===== config.mk =====
export PLATFORM = asap7
export DESIGN_NAME = seg7_scan_driver_flat
export DESIGN_NICKNAME = d
export VERILOG_FILES = /design/src/rtl/seg7_scan_driver_if.sv /design/src/rtl/seg7_scan_driver.sv /design/src/flat_wrapper.sv
export SDC_FILE = /design/constraint.sdc
export NUM_CORES = 1
export LEC_CHECK = 0
export BUFFER_PORTS_ARGS = -buffer_cell BUFx3_ASAP7_75t_R
export CORE_ASPECT_RATIO = 2
export CORE_UTILIZATION = 25
export CORNER = BC
export CTS_CLUSTER_SIZE = 28
export DETAILED_ROUTE_END_ITERATION = 10
export GPL_TIMING_DRIVEN = 0
export PLACE_DENSITY_LB_ADDON = 0.2
export RECOVER_POWER = 50
export SLEW_MARGIN = 0
export SYNTH_ARGS = -nofsm -noshare
export SYNTH_HDL_FRONTEND = slang
export SYNTH_SLANG_ARGS = --single-unit

===== constraint.sdc =====
# times in ps, capacitances in fF
create_clock -name clk -period 690 [get_ports clk]
set_input_delay 138 -clock clk [delete_from_list [all_inputs] [get_ports clk]]
set_output_delay 138 -clock clk [all_outputs]
set_load 1 [all_outputs]

===== src/rtl/seg7_scan_driver_if.sv =====
// Bundle between the BCD/roll logic and the 7-segment scan driver.
// The master side supplies digits and display controls; the slave side drives the pads.
interface seg7_scan_driver_if #(
  parameter int NUM_DIGITS = 2
);
  logic [4*NUM_DIGITS-1:0] data_in;
  logic [NUM_DIGITS-1:0]   dp_in;
  logic                    load;
  logic                    seg_pol;
  logic                    com_pol;
  logic                    lz_blank;
  logic                    blink_en;
  logic [7:0]              seg;
  logic [NUM_DIGITS-1:0]   com;
  logic [NUM_DIGITS-1:0]   com_oe;
  logic                    frame_start;
  logic                    pending;

  modport master (
    output data_in, dp_in, load, seg_pol, com_pol, lz_blank, blink_en,
    input  seg, com, com_oe, frame_start, pending
  );

  modport slave (
    input  data_in, dp_in, load, seg_pol, com_pol, lz_blank, blink_en,
    output seg, com, com_oe, frame_start, pending
  );
endinterface


===== src/rtl/seg7_scan_driver.sv =====
// Time-multiplexed N-digit 7-segment driver with double-buffered digits,
// anti-ghost blanking, leading-zero suppression, blink and runtime pad polarity.
module seg7_scan_driver #(
  parameter int NUM_DIGITS   = 2,
  parameter int SCAN_DIV     = 1024,
  parameter int BLANK_CYCLES = 16,
  parameter int BLINK_LOG2   = 22
) (
  input  logic              clk,
  input  logic              rst,
  seg7_scan_driver_if.slave bus
);
  localparam int SLOT_W = $clog2(SCAN_DIV);
  localparam int IDX_W  = (NUM_DIGITS > 1) ? $clog2(NUM_DIGITS) : 1;
  localparam logic [SLOT_W-1:0] LAST_SLOT  = SLOT_W'(SCAN_DIV - 1);
  localparam logic [SLOT_W-1:0] BLANK_END  = SLOT_W'(BLANK_CYCLES);
  localparam logic [IDX_W-1:0]  LAST_DIGIT = IDX_W'(NUM_DIGITS - 1);

  logic [SLOT_W-1:0]               slot_cnt_q, slot_cnt_d;
  logic [IDX_W-1:0]                digit_idx_q, digit_idx_d;
  logic [BLINK_LOG2-1:0]           blink_cnt_q, blink_cnt_d;
  logic [7:0]                      seg_int_q, seg_int_d;
  logic [NUM_DIGITS-1:0]           com_int_q, com_int_d;
  logic                            com_oe_q;
  logic                            frame_start_q, frame_start_d;
  logic [NUM_DIGITS-1:0][3:0]      shadow_q, shadow_d;
  logic [NUM_DIGITS-1:0]           shadow_dp_q, shadow_dp_d;
  logic [NUM_DIGITS-1:0][3:0]      staging_q, staging_d;
  logic [NUM_DIGITS-1:0]           staging_dp_q, staging_dp_d;
  logic                            pending_q, pending_d;
  logic                            frame_end;
  logic [NUM_DIGITS-1:0]           lz_mask;
  logic                            lz_run;

  function automatic logic [6:0] decode7(input logic [3:0] v);
    logic [6:0] p;
    case (v)
      4'd0:    p = 7'h3F;
      4'd1:    p = 7'h06;
      4'd2:    p = 7'h5B;
      4'd3:    p = 7'h4F;
      4'd4:    p = 7'h66;
      4'd5:    p = 7'h6D;
      4'd6:    p = 7'h7D;
      4'd7:    p = 7'h07;
      4'd8:    p = 7'h7F;
      4'd9:    p = 7'h6F;
      4'd15:   p = 7'h00;
      default: p = 7'h40;
    endcase
    return p;
  endfunction

  // Last cycle of the last digit slot: the only point the shadow may change.
  assign frame_end = (slot_cnt_q == LAST_SLOT) && (digit_idx_q == LAST_DIGIT);

  // A digit is suppressed while every digit from it up to the top is zero; digit 0 never is.
  always_comb begin
    lz_mask = '0;
    lz_run  = bus.lz_blank;
    for (int i = NUM_DIGITS - 1; i > 0; i--) begin
      lz_run     = lz_run && (shadow_q[i] == 4'd0);
      lz_mask[i] = lz_run;
    end
  end

  always_comb begin
    slot_cnt_d    = (slot_cnt_q == LAST_SLOT) ? '0 : slot_cnt_q + SLOT_W'(1);
    digit_idx_d   = digit_idx_q;
    blink_cnt_d   = blink_cnt_q + BLINK_LOG2'(1);
    frame_start_d = frame_end;
    seg_int_d     = '0;
    com_int_d     = '0;
    shadow_d      = shadow_q;
    shadow_dp_d   = shadow_dp_q;
    staging_d     = staging_q;
    staging_dp_d  = staging_dp_q;
    pending_d     = pending_q;

    if (slot_cnt_q == LAST_SLOT) begin
      digit_idx_d = (digit_idx_q == LAST_DIGIT) ? '0 : digit_idx_q + IDX_W'(1);
    end

    if (slot_cnt_q >= BLANK_END) begin
      if (!lz_mask[digit_idx_q]) begin
        seg_int_d = {shadow_dp_q[digit_idx_q], decode7(shadow_q[digit_idx_q])};
      end
      if (!(bus.blink_en && blink_cnt_q[BLINK_LOG2-1])) begin
        com_int_d[digit_idx_q] = 1'b1;
      end
    end

    // A load landing exactly on the boundary bypasses staging and is shown next frame.
    if (bus.load) begin
      if (frame_end) begin
        shadow_d    = bus.data_in;
        shadow_dp_d = bus.dp_in;
        pending_d   = 1'b0;
      end else begin
        staging_d    = bus.data_in;
        staging_dp_d = bus.dp_in;
        pending_d    = 1'b1;
      end
    end else if (frame_end && pending_q) begin
      shadow_d    = staging_q;
      shadow_dp_d = staging_dp_q;
      pending_d   = 1'b0;
    end
  end

  always_ff @(posedge clk or posedge rst) begin
    if (rst) begin
      slot_cnt_q    <= '0;
      digit_idx_q   <= '0;
      blink_cnt_q   <= '0;
      seg_int_q     <= '0;
      com_int_q     <= '0;
      com_oe_q      <= 1'b0;
      frame_start_q <= 1'b0;
      shadow_q      <= '0;
      shadow_dp_q   <= '0;
      staging_q     <= '0;
      staging_dp_q  <= '0;
      pending_q     <= 1'b0;
    end else begin
      slot_cnt_q    <= slot_cnt_d;
      digit_idx_q   <= digit_idx_d;
      blink_cnt_q   <= blink_cnt_d;
      seg_int_q     <= seg_int_d;
      com_int_q     <= com_int_d;
      com_oe_q      <= 1'b1;
      frame_start_q <= frame_start_d;
      shadow_q      <= shadow_d;
      shadow_dp_q   <= shadow_dp_d;
      staging_q     <= staging_d;
      staging_dp_q  <= staging_dp_d;
      pending_q     <= pending_d;
    end
  end

  assign bus.seg         = seg_int_q ^ {8{~bus.seg_pol}};
  assign bus.com         = com_int_q ^ {NUM_DIGITS{~bus.com_pol}};
  assign bus.com_oe      = {NUM_DIGITS{com_oe_q}};
  assign bus.frame_start = frame_start_q;
  assign bus.pending     = pending_q;
endmodule


===== src/flat_wrapper.sv =====
// flat-port wrapper written by rule: the top's interface ports become plain ports
module seg7_scan_driver_flat 
#(
  parameter int NUM_DIGITS   = 2,
  parameter int SCAN_DIV     = 1024,
  parameter int BLANK_CYCLES = 16,
  parameter int BLINK_LOG2   = 22
)
  (clk, rst, bus_data_in, bus_dp_in, bus_load, bus_seg_pol, bus_com_pol, bus_lz_blank, bus_blink_en, bus_seg, bus_com, bus_com_oe, bus_frame_start, bus_pending);
  seg7_scan_driver_if #(.NUM_DIGITS(NUM_DIGITS)) bus_i ();
  input  logic clk;
  input  logic rst;
  input wire logic [$bits(bus_i.data_in)-1:0] bus_data_in;
  input wire logic [$bits(bus_i.dp_in)-1:0] bus_dp_in;
  input wire logic [$bits(bus_i.load)-1:0] bus_load;
  input wire logic [$bits(bus_i.seg_pol)-1:0] bus_seg_pol;
  input wire logic [$bits(bus_i.com_pol)-1:0] bus_com_pol;
  input wire logic [$bits(bus_i.lz_blank)-1:0] bus_lz_blank;
  input wire logic [$bits(bus_i.blink_en)-1:0] bus_blink_en;
  output wire logic [$bits(bus_i.seg)-1:0] bus_seg;
  output wire logic [$bits(bus_i.com)-1:0] bus_com;
  output wire logic [$bits(bus_i.com_oe)-1:0] bus_com_oe;
  output wire logic [$bits(bus_i.frame_start)-1:0] bus_frame_start;
  output wire logic [$bits(bus_i.pending)-1:0] bus_pending;
  assign bus_i.data_in = bus_data_in;
  assign bus_i.dp_in = bus_dp_in;
  assign bus_i.load = bus_load;
  assign bus_i.seg_pol = bus_seg_pol;
  assign bus_i.com_pol = bus_com_pol;
  assign bus_i.lz_blank = bus_lz_blank;
  assign bus_i.blink_en = bus_blink_en;
  assign bus_seg = bus_i.seg;
  assign bus_com = bus_i.com;
  assign bus_com_oe = bus_i.com_oe;
  assign bus_frame_start = bus_i.frame_start;
  assign bus_pending = bus_i.pending;
  seg7_scan_driver #(.NUM_DIGITS(NUM_DIGITS), .SCAN_DIV(SCAN_DIV), .BLANK_CYCLES(BLANK_CYCLES), .BLINK_LOG2(BLINK_LOG2)) u_core (.clk(clk), .rst(rst), .bus(bus_i));
endmodule

==> results of run 1 <==
==> area by class of cell <==
cell class | count | area, um^2 | area share
tie cells | 67 | 2.93 | 0.0516
clock inverters | 2 | 0.146 | 0.00257
well taps | 140 | 4.08 | 0.0719
inverters | 11 | 0.481 | 0.00847
plain buffers | 13 | 0.962 | 0.0169
flip-flops and latches | 66 | 25.0 | 0.441
repair buffers | 30 | 2.58 | 0.0455
multi-input cells | 173 | 19.2 | 0.337
clock buffers | 13 | 1.41 | 0.0249
==> where the power goes <==
group	total, W	internal (W)	switching (W)
registers	0.000102	0.000101	0.00000141
logic	0.0000241	0.0000110	0.0000131
clock network	0.0000992	0.0000491	0.0000501
==> metal layers <==
metal  track usage  up-vias  part of all wire
M4          0.0129       20             0.054
M1               -     1033                 -
M3          0.0810       83              0.53
M2          0.0758     1514              0.37
M7               0        -                 0
M6               0        0                 0
M5          0.0218        0             0.039
==> path summary, 6_finish.rpt <==
path | endpoint | slack [ps] | cells after the start
worst max-delay path | bus_seg[2] | 348 | 3
worst min-delay path | u_core.shadow_q[1] | 38 | 1
worst max register to register | u_core.blink_cnt_q[18] | 438 | 5
worst min register to register | u_core.shadow_q[1] | 38 | 1
max in group asynchronous | u_core.blink_cnt_q[13] | 438 | 3
min in group asynchronous | u_core.com_oe_q | 143 | 2
==> critical path, delay by kind of cell <==
family,cells,cell delay [ps]
xor gates and xnor gates,1,30
buffers and inverters,2,34
==> placed cells by master, fill, tap and decap left out, drive strengths merged <==
master,count
AO22,1
OA21,23
OR4,8
AND4,3
NAND2,29
OR3,12
TIEHI,67
AO21,7
DFFASRHQN,66
OAI21,12
NOR2,1
AND2,17
OAI22,10
OR5,1
AO32,1
OR2,7
OA211,3
XOR2,30
INV,13
OA22,1
XNOR2,2
BUF,56
AND3,5
==> synthesized netlist by cell type, types with 2 or more instances <==
| cell type | number |
|---|---|
| OR4x2 | 2 |
| BUFx2 | 12 |
| NAND2x1 | 29 |
| INVx1 | 11 |
| OR2x2 | 7 |
| OR3x1 | 12 |
| OA211x2 | 3 |
| OAI21x1 | 12 |
| OR4x1 | 6 |
| DFFASRHQNx1 | 66 |
| OAI22x1 | 10 |
| OA21x2 | 23 |
| XOR2x2 | 30 |
| AO21x1 | 7 |
| AND2x2 | 17 |
| AND3x1 | 5 |
| XNOR2x2 | 2 |
| AND4x1 | 3 |
==> logic make-up after synthesis <==
kind of cell,share of synthesized area
other,0.000958
xor gates and xnor gates,0.112
DFF,0.548
buffers and inverters,0.0316
AOI/OAI and AO/OA,0.144
and+or+nand+nor,0.164
==> stage by stage <==
stage	area [um^2]	setup WS, ps
6_report	56.8	348
2_1_floorplan	48.6	363
3_5_place_dp	55.5	347
5_1_grt	56.8	345
4_1_cts	57.1	347
3_3_place_gp	55.2	347
==> registers in the layout (all words and copies together), names as in the netlist <==
register and flops:
u_core.blink_cnt_q 22, u_core.slot_cnt_q 10, u_core.seg_int_q 8, u_core.shadow_q 8
u_core.staging_q 8, u_core.com_int_q 2, u_core.shadow_dp_q 2, u_core.staging_dp_q 2
u_core.bus.frame_start 1, u_core.bus.pending 1, u_core.com_oe_q 1, u_core.digit_idx_q 1
==> impl_summary.txt, run 1 <==
----------------------------------------------------
[Setup path]
  CP arrival ... ~200 ps
  Standard cell with the maximum stage delay on the critical path ... XOR2x2
  Launch point of the worst path ... bus_seg_pol
  Kind of capture point of the worst setup path ... output pin
  Critical R2R Launch ... u_core.blink_cnt_q[0]
  CP peak stage delay ... ~30 ps
  Critical path class ... in -> out
  WP data required ... around 550 ps
  List of cells traversed by the critical path ... BUFx2 > XOR2x2 > BUFx3
  Sort of element at the start of the critical path ... primary input
  Largest fanout on the critical path ... 8

[Min path]
  Type of the most critical hold path ... reg -> reg
  Launch point of the worst hold path ... u_core.shadow_q[1]

[STA]
  Final-layout setup total negative slack ... 0 ps
  Final number of setup-violating endpoints ... 0
  Transition time at the pin with the least slew margin ... just over 200 ps
  Unrepaired setup endpoints after global routing ... false
  Number of pins exceeding their max-slew limit in the final report ... 0
  Fin crit share ... 0.496
  Remaining max-slew budget at the tightest pin ... 0.361
  Highest attainable clock frequency ... about 2900 MHz
  Shortest period the worst path allows ... around 340 ps
  Largest clock skew in the final design ... ~2.8 ps
  Final Hold Violating Endpoints ... 0
  Min Hold Slack ... 38.1 ps

[Global route]
  Total routing usage reported by global routing ... 0.0391
  Maximum number of pins on one net before global-route repair ... 35
  First-pass GRT wire length ... 1230 um
  Vias in the first global route ... 2,581
  Overflow left after global routing ... 0

[Place]
  Count of input and output buffers ... 29
  Placed cells ... 500
  Post-detail-place hpwl ... 531 um
  Gpl congestion ... roughly 0.5

[Power and ir drop]
  Leak Pwr ... roughly 28 nW
  Total power of the final layout ... between 0.0002 and 0.00025 W
  Power Density ... between 3000 and 4000 nW/um^2
  Maximum ir drop on the vdd rail ... roughly 1.1 mV

[Route]
  Router iterations before antenna repair ... 3
  Number of nets with antenna violations after detailed routing ... 0
  WL M4 ... 39 um
  Routed length on M3 ... roughly 390 um
  Residual DRC ... 0
  M2 wire length ... between 200 and 300 um
  Wirelength, routed ... ~730 um
  First DRT Iteration DRCs ... 37
  Total vias in the final route ... around 2,700
  Avg Vias per Cell ... roughly 5.1
  Drt wl/cell ... 1.41 um

[Synthesis]
  Async set or reset register ratio after synthesis ... 1.00
  Seq/Total Area, Yosys ... 0.548
  Mapped cell area ... about 46 um^2
  FF+latch count, synth ... 66
  Dominant cell type by area after synthesis ... DFFASRHQNx1
  Number of warnings printed during yosys synthesis ... 1
  Leading register cell type out of synthesis ... DFFASRHQNx1
  Synth top area share ... 0.548
  Mean area per synthesized cell ... 0.173 um^2
  Cells after synthesis ... 264
  Number of distinct library cells after synthesis ... 25
  Dominant cells by area after synthesis ... DFFASRHQNx1 55%, XOR2x2 11%, NAND2x1 5.6%

[CTS]
  Number of CTS-inserted buffers ... 9
  Clock Latency Late Sink ... about 46 ps
  Bufs on Longest Clock Path ... 2
  # clock sinks ... between 60 and 70
  Post-cts repair resize count ... 0
  Post-cts hold buffer count ... 0
  Clock Root Buffer ... BUFx4
  CTS clk-pin slew, worst paths ... 16 ps
  Number of H-tree levels ... 3
  TritonCTS clock tree ... built
  Number of setup buffers added after CTS ... 0

[Floorplan]
  Starting utilization of the core area ... 0.254
  Overall die height ... roughly 21 um
  I/O pin count ... 31
  Core Region ... 180 um^2
  Horizontal die dimension ... about 12 um
  Area of the die ... between 200 and 250 um^2
  Placement row count ... 70

[Final layout]
  Number of fillers in the final layout ... 874
  Diode count ... 0
  Non-filler instance count after layout ... between 500 and 600
  Share of layout cells above drive strength 1 ... 0.379
  NumNets Final ... a little under 400
  Fraction of the core area covered by cells at the end of the flow ... 0.316
  Layout-stage area growth over the synthesis result ... 24.3%

[Run]
  Max capacitance violation total ... 0

[Outcome]
  Result of the run ... finished, final reports clean

----------------------------------------------------
Power figures use the tool's default switching activity.
==> inputs of run 2 (changes only) <==
ABC_AREA = 1   (was default)
clock period = 299 ps   (was 690 ps; I/O delays follow)
==> run 2 against run 1 <==
  * Sequential power grew 120%
  * Via count increased by 11%
  * Power rose by 140%
  * Worst setup slack got worse by 250 ps
==> impl_summary.txt, run 2 <==
----------------------------------------------------
[STA]
  Remaining max-slew budget at the tightest pin ... 0.455 (+0.0936)
  Fin crit share ... 0.663
  Final-layout setup total negative slack ... 0 ps (unchanged)
  Number of pins exceeding their max-slew limit in the final report ... 0 (unchanged)
  Highest attainable clock frequency ... around 5000 MHz
  Largest clock skew in the final design ... 2.93 ps (+0.122 ps)
  Transition time at the pin with the least slew margin ... 174 ps (-29.9 ps)
  Min Hold Slack ... 25.4 ps (-12.7 ps)
  Final Hold Violating Endpoints ... 0 (unchanged)
  Shortest period the worst path allows ... 198 ps
  Final number of setup-violating endpoints ... 0 (unchanged)
  Unrepaired setup endpoints after global routing ... false

[Final layout]
  Highest-count cells in the layout ignoring fill and taps ... 67 x TIEHIx1, 66 x DFFASRHQNx1, 57 x INVx1
  Largest registers ... u_core.blink_cnt_q: 22 flops, u_core.slot_cnt_q: 10 flops
  Multi-input gate area in the final layout ... 24.8 um^2 (+29%)
  Share of layout cells above drive strength 1 ... 0.250 (-0.129)
  Layout-stage area growth over the synthesis result ... 21.7%
  Number of fillers in the final layout ... 1,012 (+16%)
  Footprint of the flip-flops and latches ... 25.0 um^2 (unchanged)
  Most frequent standard cell in the layout excluding fill and tap cells ... TIEHIx1
  Diode count ... 0 (unchanged)
  Number of flip-flops under the largest register name ... 22 (unchanged)
  Final design area excluding fillers ... 65.1 um^2 (+15%)
  NumNets Final ... 485 (+25%)
  Register ranked first by flip-flop count ... u_core.blink_cnt_q

[Min path]
  Type of the most critical hold path ... in -> reg
  Endpoint of the worst hold-timing path ... u_core.staging_q[6]
  Launch point of the worst hold path ... bus_data_in[6]
  Hold Path Depth ... 3 (+2)

[Route]
  WL M4 ... 40 um (+2.6%)
  Wirelength, routed ... 829 um (+14%)
  First DRT Iteration DRCs ... 35 (-5.4%)
  Residual DRC ... 0 (unchanged)
  Highest routing layer actually used ... M5
  Total vias in the final route ... 2,936 (+11%)
  Number of nets with antenna violations after detailed routing ... 0 (unchanged)
  Routed length on M3 ... 455 um (+18%)
  M2 wire length ... 301 um (+11%)
  Drt wl/cell ... 1.33 um (-5.8%)
  Router iterations before antenna repair ... 4 (+1)
  Avg Vias per Cell ... 4.71 (-8.6%)

[Setup path]
  R2R Path End ... u_core.blink_cnt_q[17]
  Critical R2R Launch ... u_core.blink_cnt_q[0]
  Sort of element at the start of the critical path ... register
  R2R depth ... 6 (+1)
  WP data required ... 333 ps (-219 ps)
  CP arrival ... 232 ps (+28 ps)
  Largest fanout on the critical path ... 6 (-2)
  Critical path class ... reg -> reg
  Register-to-Register Setup Slack ... 101 ps (-337 ps)
  Kind of capture point of the worst setup path ... register

[Synthesis]
  Dominant cells by area after synthesis ... DFFASRHQNx1 47%, NOR2x1 9.0%, XOR2x2 8.4%
  Leading register cell type out of synthesis ... DFFASRHQNx1
  Cells after synthesis ... 361 (+37%)
  Seq/Total Area, Yosys ... 0.468 (-0.0799)
  FF+latch count, synth ... 66 (unchanged)
  Synth top area share ... 0.468 (-0.0799)
  Most repeated cell in the gate-level netlist after synthesis ... DFFASRHQNx1
  Mean area per synthesized cell ... 0.148 um^2 (-14%)
  Async set or reset register ratio after synthesis ... 1.00 (unchanged)
  Number of distinct library cells after synthesis ... 23 (-8.0%)
  Number of warnings printed during yosys synthesis ... 1 (unchanged)
  Most used standard cells in the synthesized netlist ... 66 x DFFASRHQNx1, 57 x INVx1, 55 x NOR2x1
  Dominant cell type by area after synthesis ... DFFASRHQNx1
  Mapped cell area ... 53.5 um^2 (+17%)

[Global route]
  Overflow left after global routing ... 0 (unchanged)
  First-pass GRT wire length ... 1410 um (+15%)
  Total routing usage reported by global routing ... 0.0398 (+0.000703)
  Vias in the first global route ... 3,054 (+18%)
  Maximum number of pins on one net before global-route repair ... 41 (+17%)

[Outcome]
  Result of the run ... finished, final reports clean

[Power and ir drop]
  Total power of the final layout ... 0.000531 W (+140%)
  Leak Pwr ... 31.7 nW (+13%)
  Power Density ... 8160 nW/um^2 (+110%)
  Maximum ir drop on the vdd rail ... 2.03 mV (+91%)

[Place]
  Gpl congestion ... 0.497 (-2.7%)
  Post-detail-place hpwl ... 633 um (+19%)
  Count of input and output buffers ... 29 (unchanged)
  Dpl cell area ... 63.7 um^2 (+15%)

[Floorplan]
  Starting utilization of the core area ... 0.253 (-0.00162)
  Core Region ... 212 um^2 (+18%)
  Placement row count ... 76 (+8.6%)
  I/O pin count ... 31 (unchanged)
  Overall die height ... 22.7 um (+7.4%)
  Area of the die ... 280 um^2 (+15%)
  Horizontal die dimension ... 12.3 um (+6.8%)

[CTS]
  # clock sinks ... 66 (unchanged)
  Post-cts hold buffer count ... 0 (unchanged)
  Number of setup buffers added after CTS ... 0 (unchanged)
  Number of CTS-inserted buffers ... 9 (unchanged)
  Bufs on Longest Clock Path ... 2 (unchanged)
  Clock Root Buffer ... BUFx4
  CTS clk-pin slew, worst paths ... 15 ps (about the same)
  Number of H-tree levels ... 3 (unchanged)
  TritonCTS clock tree ... built
  Clock Latency Late Sink ... 47 ps (about the same)
  Post-cts repair resize count ... 0 (unchanged)

[Run]
  Max capacitance violation total ... 0 (unchanged)

----------------------------------------------------
-- run 2: area by class of cell --
cell class | count | share of cell area
Tie cell | 67 | 0.0450
Timing Repair Buffer | 30 | 0.0399
Buffer | 10 | 0.0157
Inverter | 59 | 0.0401
Clock buffer | 14 | 0.0246
Clock inverter | 1 | 0.00134
Multi-Input combinational cell | 225 | 0.381
Sequential cell | 66 | 0.384
Tap cell | 152 | 0.0681
-- run 2: logic make-up after synthesis --
kind of cell | count (synthesis) | synth area share
AND/OR/NAND/NOR | 143 | 0.270
buffers and inverters | 69 | 0.0679
flip-flops | 66 | 0.468
AO/OA/AOI/OAI | 53 | 0.106
XOR/XNOR | 29 | 0.0870
other | 1 | 0.000818
-- run 2: through the flow --
stage                     utilization  setup slack, ps  instances
after global placement          0.299             65.0        608
after CTS                       0.309              101        624
after floorplan                     -              116        427
after global routing            0.308             93.6        624
after detailed placement        0.301              102        609
final                           0.308              101        624
-- run 2: where the power goes --
| part | total [W] | internal (W) | switching [W] |
|---|---|---|---|
| Sequential | 0.000224 | 0.000221 | 0.00000337 |
| Clock | 0.000248 | 0.000131 | 0.000117 |
| Combinational | 0.0000588 | 0.0000236 | 0.0000352 |
| Total | 0.000531 | 0.000376 | 0.000155 |
-- run 2: worst max path at each step --
stage                               start                     end  slack, ps  cells past startpoint
floorplan           u_core.blink_cnt_q[0]  u_core.blink_cnt_q[17]        116                      6
global placement                      rst     u_core.seg_int_q[1]         65                      2
detailed placement  u_core.blink_cnt_q[0]  u_core.blink_cnt_q[17]        102                      6
CTS                 u_core.blink_cnt_q[0]  u_core.blink_cnt_q[17]        101                      6
global route        u_core.blink_cnt_q[0]  u_core.blink_cnt_q[17]         94                      6
finish              u_core.blink_cnt_q[0]  u_core.blink_cnt_q[17]        101                      6
-- run 2: worst max-delay path, stage by stage, from the launching register on --
cell and delay [ps]:
DFFASRHQNx1 49, NOR2x1 22, NAND2x2 21, NOR2x2 20, NAND2x1 23, NOR2x1 20, XOR2x2 27
-- run 2: routing by layer --
metal	vias up	global-route usage
M2	1621	0.0740
M6	0	0
M7	-	0
M5	0	0.0203
M4	18	0.0131
M3	57	0.0864
M1	1240	-
==> inputs of run 3 (changes only) <==
clock period = 170 ps   (was 299 ps; I/O delays follow)
==> run 3 against run 2 <==
  * The run now ends with negative setup slack unresolved
  * Clock power up 100%
  * Via count is 8.9% higher
  * Maximum frequency increased by 15%
  * Worst hold slack lost 15 ps
  * Largest power group unchanged
==> impl_summary.txt, run 3 (same netlist as run 2, synthesis figures left out) <==
----------------------------------------------------
[Floorplan]
  Overall die height ... 22.7 um (unchanged)
  Core Region ... 212 um^2 (unchanged)
  Starting utilization of the core area ... 0.253 (unchanged)
  Placement row count ... 76 (unchanged)
  Horizontal die dimension ... 12.3 um (unchanged)
  Area of the die ... 280 um^2 (unchanged)
  I/O pin count ... 31 (unchanged)

[Place]
  Post-detail-place hpwl ... 642 um (+1.4%)
  Gpl congestion ... 0.504 (+1.3%)
  Count of input and output buffers ... 29 (unchanged)

[Global route]
  Vias in the first global route ... 3,263 (+6.8%)
  M4 capacity usage during global routing ... 0.0174 (+0.00432)
  Highest-utilization routing layer at the global route stage ... M3
  Fraction of M3 tracks used by global routing ... 0.0958 (+0.00940)
  First-pass GRT wire length ... 1520 um (+7.7%)
  Maximum number of pins on one net before global-route repair ... 41 (unchanged)
  Total routing usage reported by global routing ... 0.0435 (+0.00369)
  GR M2 Demand/Resource ... 0.0782 (+0.00413)
  Overflow left after global routing ... 0 (unchanged)

[Route]
  WL M4 ... 43 um (+7.5%)
  M2 wire length ... 310 um (+3.0%)
  Residual DRC ... 0 (unchanged)
  Wirelength, routed ... 896 um (+8.1%)
  Routed length on M3 ... 512 um (+13%)
  First DRT Iteration DRCs ... 39 (+11%)
  Total vias in the final route ... 3,198 (+8.9%)
  Drt wl/cell ... 1.31 um (-1.4%)
  Avg Vias per Cell ... 4.68 (-0.63%)
  Number of nets with antenna violations after detailed routing ... 0 (unchanged)
  Router iterations before antenna repair ... 4 (unchanged)

[Final layout]
  Number of flip-flops under the largest register name ... 22 (unchanged)
  Diode count ... 0 (unchanged)
  Fraction of the core area covered by cells at the end of the flow ... 0.339 (+0.0318)
  Number of fillers in the final layout ... 1,050 (+3.8%)
  NumNets Final ... 544 (+12%)
  Register ranked first by flip-flop count ... u_core.blink_cnt_q
  Footprint of the flip-flops and latches ... 25.0 um^2 (unchanged)
  Multi-input gate area in the final layout ... 25.7 um^2 (+3.8%)
  Layout-stage area growth over the synthesis result ... 34.3%
  Most frequent standard cell in the layout excluding fill and tap cells ... BUFx3
  Highest-count cells in the layout ignoring fill and taps ... 70 x BUFx3, 67 x TIEHIx1, 66 x DFFASRHQNx1
  Largest registers ... u_core.blink_cnt_q: 22 flops, u_core.slot_cnt_q: 10 flops
  Share of layout cells above drive strength 1 ... 0.359 (+0.109)

[Setup path]
  Kind of capture point of the worst setup path ... register
  WP data required ... 203 ps (-130 ps)
  R2R Path End ... u_core.shadow_q[1]
  R2R depth ... 7 (+1)
  CP peak stage delay ... 49 ps (about the same)
  CP arrival ... 205 ps (-27 ps)
  Worst Path Buf+Inv ... 1 (+1)
  Critical R2R Launch ... u_core.slot_cnt_q[2]
  Cell occurring most often along the worst timing path ... NOR2x2
  List of cells traversed by the critical path ... NOR2x2 > NAND2x2 > NOR2x2 > NAND3x2 > BUFx6f > NOR3x1 > NOR2x1
  Register-to-Register Setup Slack ... -2 ps (-103 ps)
  Sort of element at the start of the critical path ... register
  Standard cell with the maximum stage delay on the critical path ... DFFASRHQNx1
  Kind of cell with the highest combined delay on the critical path ... simple AND/OR/NAND/NOR gates
  Critical path class ... reg -> reg
  Largest fanout on the critical path ... 6 (unchanged)

[Power and ir drop]
  Power Density ... 14,100 nW/um^2 (+73%)
  Total power of the final layout ... 0.00101 W (+90%)
  Leak Pwr ... 39.9 nW (+26%)
  Maximum ir drop on the vdd rail ... 5.44 mV (+170%)

[STA]
  Transition time at the pin with the least slew margin ... 167 ps (-7.96 ps)
  Remaining max-slew budget at the tightest pin ... 0.480 (+0.0249)
  Shortest period the worst path allows ... 172 ps (-26.0 ps)
  Number of pins exceeding their max-slew limit in the final report ... 0 (unchanged)
  Unrepaired setup endpoints after global routing ... true
  Final number of setup-violating endpoints ... 16 (+16)
  Fin crit share ... 1.01 (+0.350)
  Slack of the critical path ... -2.23 ps (-103 ps)
  Highest attainable clock frequency ... 5810 MHz (+15%)
  Final Hold Violating Endpoints ... 0 (unchanged)
  Largest clock skew in the final design ... 2.42 ps (-0.517 ps)

[Run]
  Max capacitance violation total ... 0 (unchanged)

[Min path]
  Hold Path Depth ... 4 (+1)
  Type of the most critical hold path ... in -> reg
  Launch point of the worst hold path ... bus_dp_in[0]
  Endpoint of the worst hold-timing path ... u_core.staging_dp_q[0]

[Outcome]
  Result of the run ... finished with violations
  Failing checks ... negative setup slack

[CTS]
  CTS clk-pin slew, worst paths ... 16 ps (about the same)
  TritonCTS clock tree ... built
  Bufs on Longest Clock Path ... 2 (unchanged)
  Number of H-tree levels ... 3 (unchanged)
  Clock Latency Late Sink ... 47 ps (about the same)
  # clock sinks ... 66 (unchanged)
  Clock Root Buffer ... BUFx4
  Number of CTS-inserted buffers ... 9 (unchanged)

----------------------------------------------------
-- run 3: changes by cell type in the layout (fill, tap and decap cells not counted), moves of 4 or more --
cell	change
NOR2x1	-4
NAND2x2	+4
NAND2x1	-4
BUFx2	+9
BUFx3	+42
NOR2x2	+5
BUFx6f	+4
-- run 3: worst max-delay path by stage --
stage	startpoint	endpoint	slack [ps]	cells past startpoint
after floorplan	u_core.blink_cnt_q[0]	u_core.blink_cnt_q[18]	-6	7
after global placement	rst	u_core.staging_q[0]	-33	2
after detailed placement	u_core.slot_cnt_q[0]	u_core.staging_q[3]	-25	7
after CTS	u_core.slot_cnt_q[7]	u_core.shadow_q[3]	-0.2	7
after global routing	u_core.slot_cnt_q[4]	u_core.staging_q[0]	-9	7
final	u_core.slot_cnt_q[2]	u_core.shadow_q[1]	-2	7
-- run 3: stage by stage --
step | TNS [ps] | instances | area, um^2 | hold slack (ps) | setup slack, ps
final | -17.5 | 684 | 71.8 | 10.3 | -2.23
after global routing | -185 | 684 | 71.8 | 7.13 | -9.29
after CTS | -0.408 | 668 | 69.9 | 0.111 | -0.212
after detailed placement | -578 | 609 | 63.7 | 36.6 | -24.8
after global placement | -2290 | 608 | 63.4 | 35.2 | -32.8
after floorplan | -146 | 427 | 56.4 | 33.7 | -6.49
-- run 3: what timing repair did --
item                       in CTS  in global routing
hold endpoints to repair       10                  2
setup buffers                  34                 13
hold buffers                   10                  1
pin swaps                      23                 26
setup endpoints to repair      39                 37
gates resized for setup         8                 12
cloned                          0                  2
-- run 3: area by class of cell --
class / instances / share of cell area
Sequential cell: 66 / 0.348
Multi-Input combinational cell: 226 / 0.358
Clock buffer: 16 / 0.0286
Tap cell: 152 / 0.0617
Inverter: 59 / 0.0372
Timing Repair Buffer: 89 / 0.111
Buffer: 9 / 0.0144
Tie cell: 67 / 0.0408
-- run 3: layer usage --
layer  part of all wire  vias up
M1                    -     1358
M2                 0.35     1756
M3                 0.57       68
M4                0.048       16
M5                0.032        0
M6                    0        0
M7                    0        -
-- run 3: tightest hold or removal path: stages --
cell     delay (ps)
BUFx2            10
BUFx3            12
NAND2x1           8
NAND2x1           6
-- run 3: power breakdown --
| part | leakage, nW | switching [W] | internal [W] |
|---|---|---|---|
| logic | 31.0 | 0.0000660 | 0.0000484 |
| clock network | 1.69 | 0.000204 | 0.000298 |
| registers | 7.20 | 0.00000600 | 0.000389 |
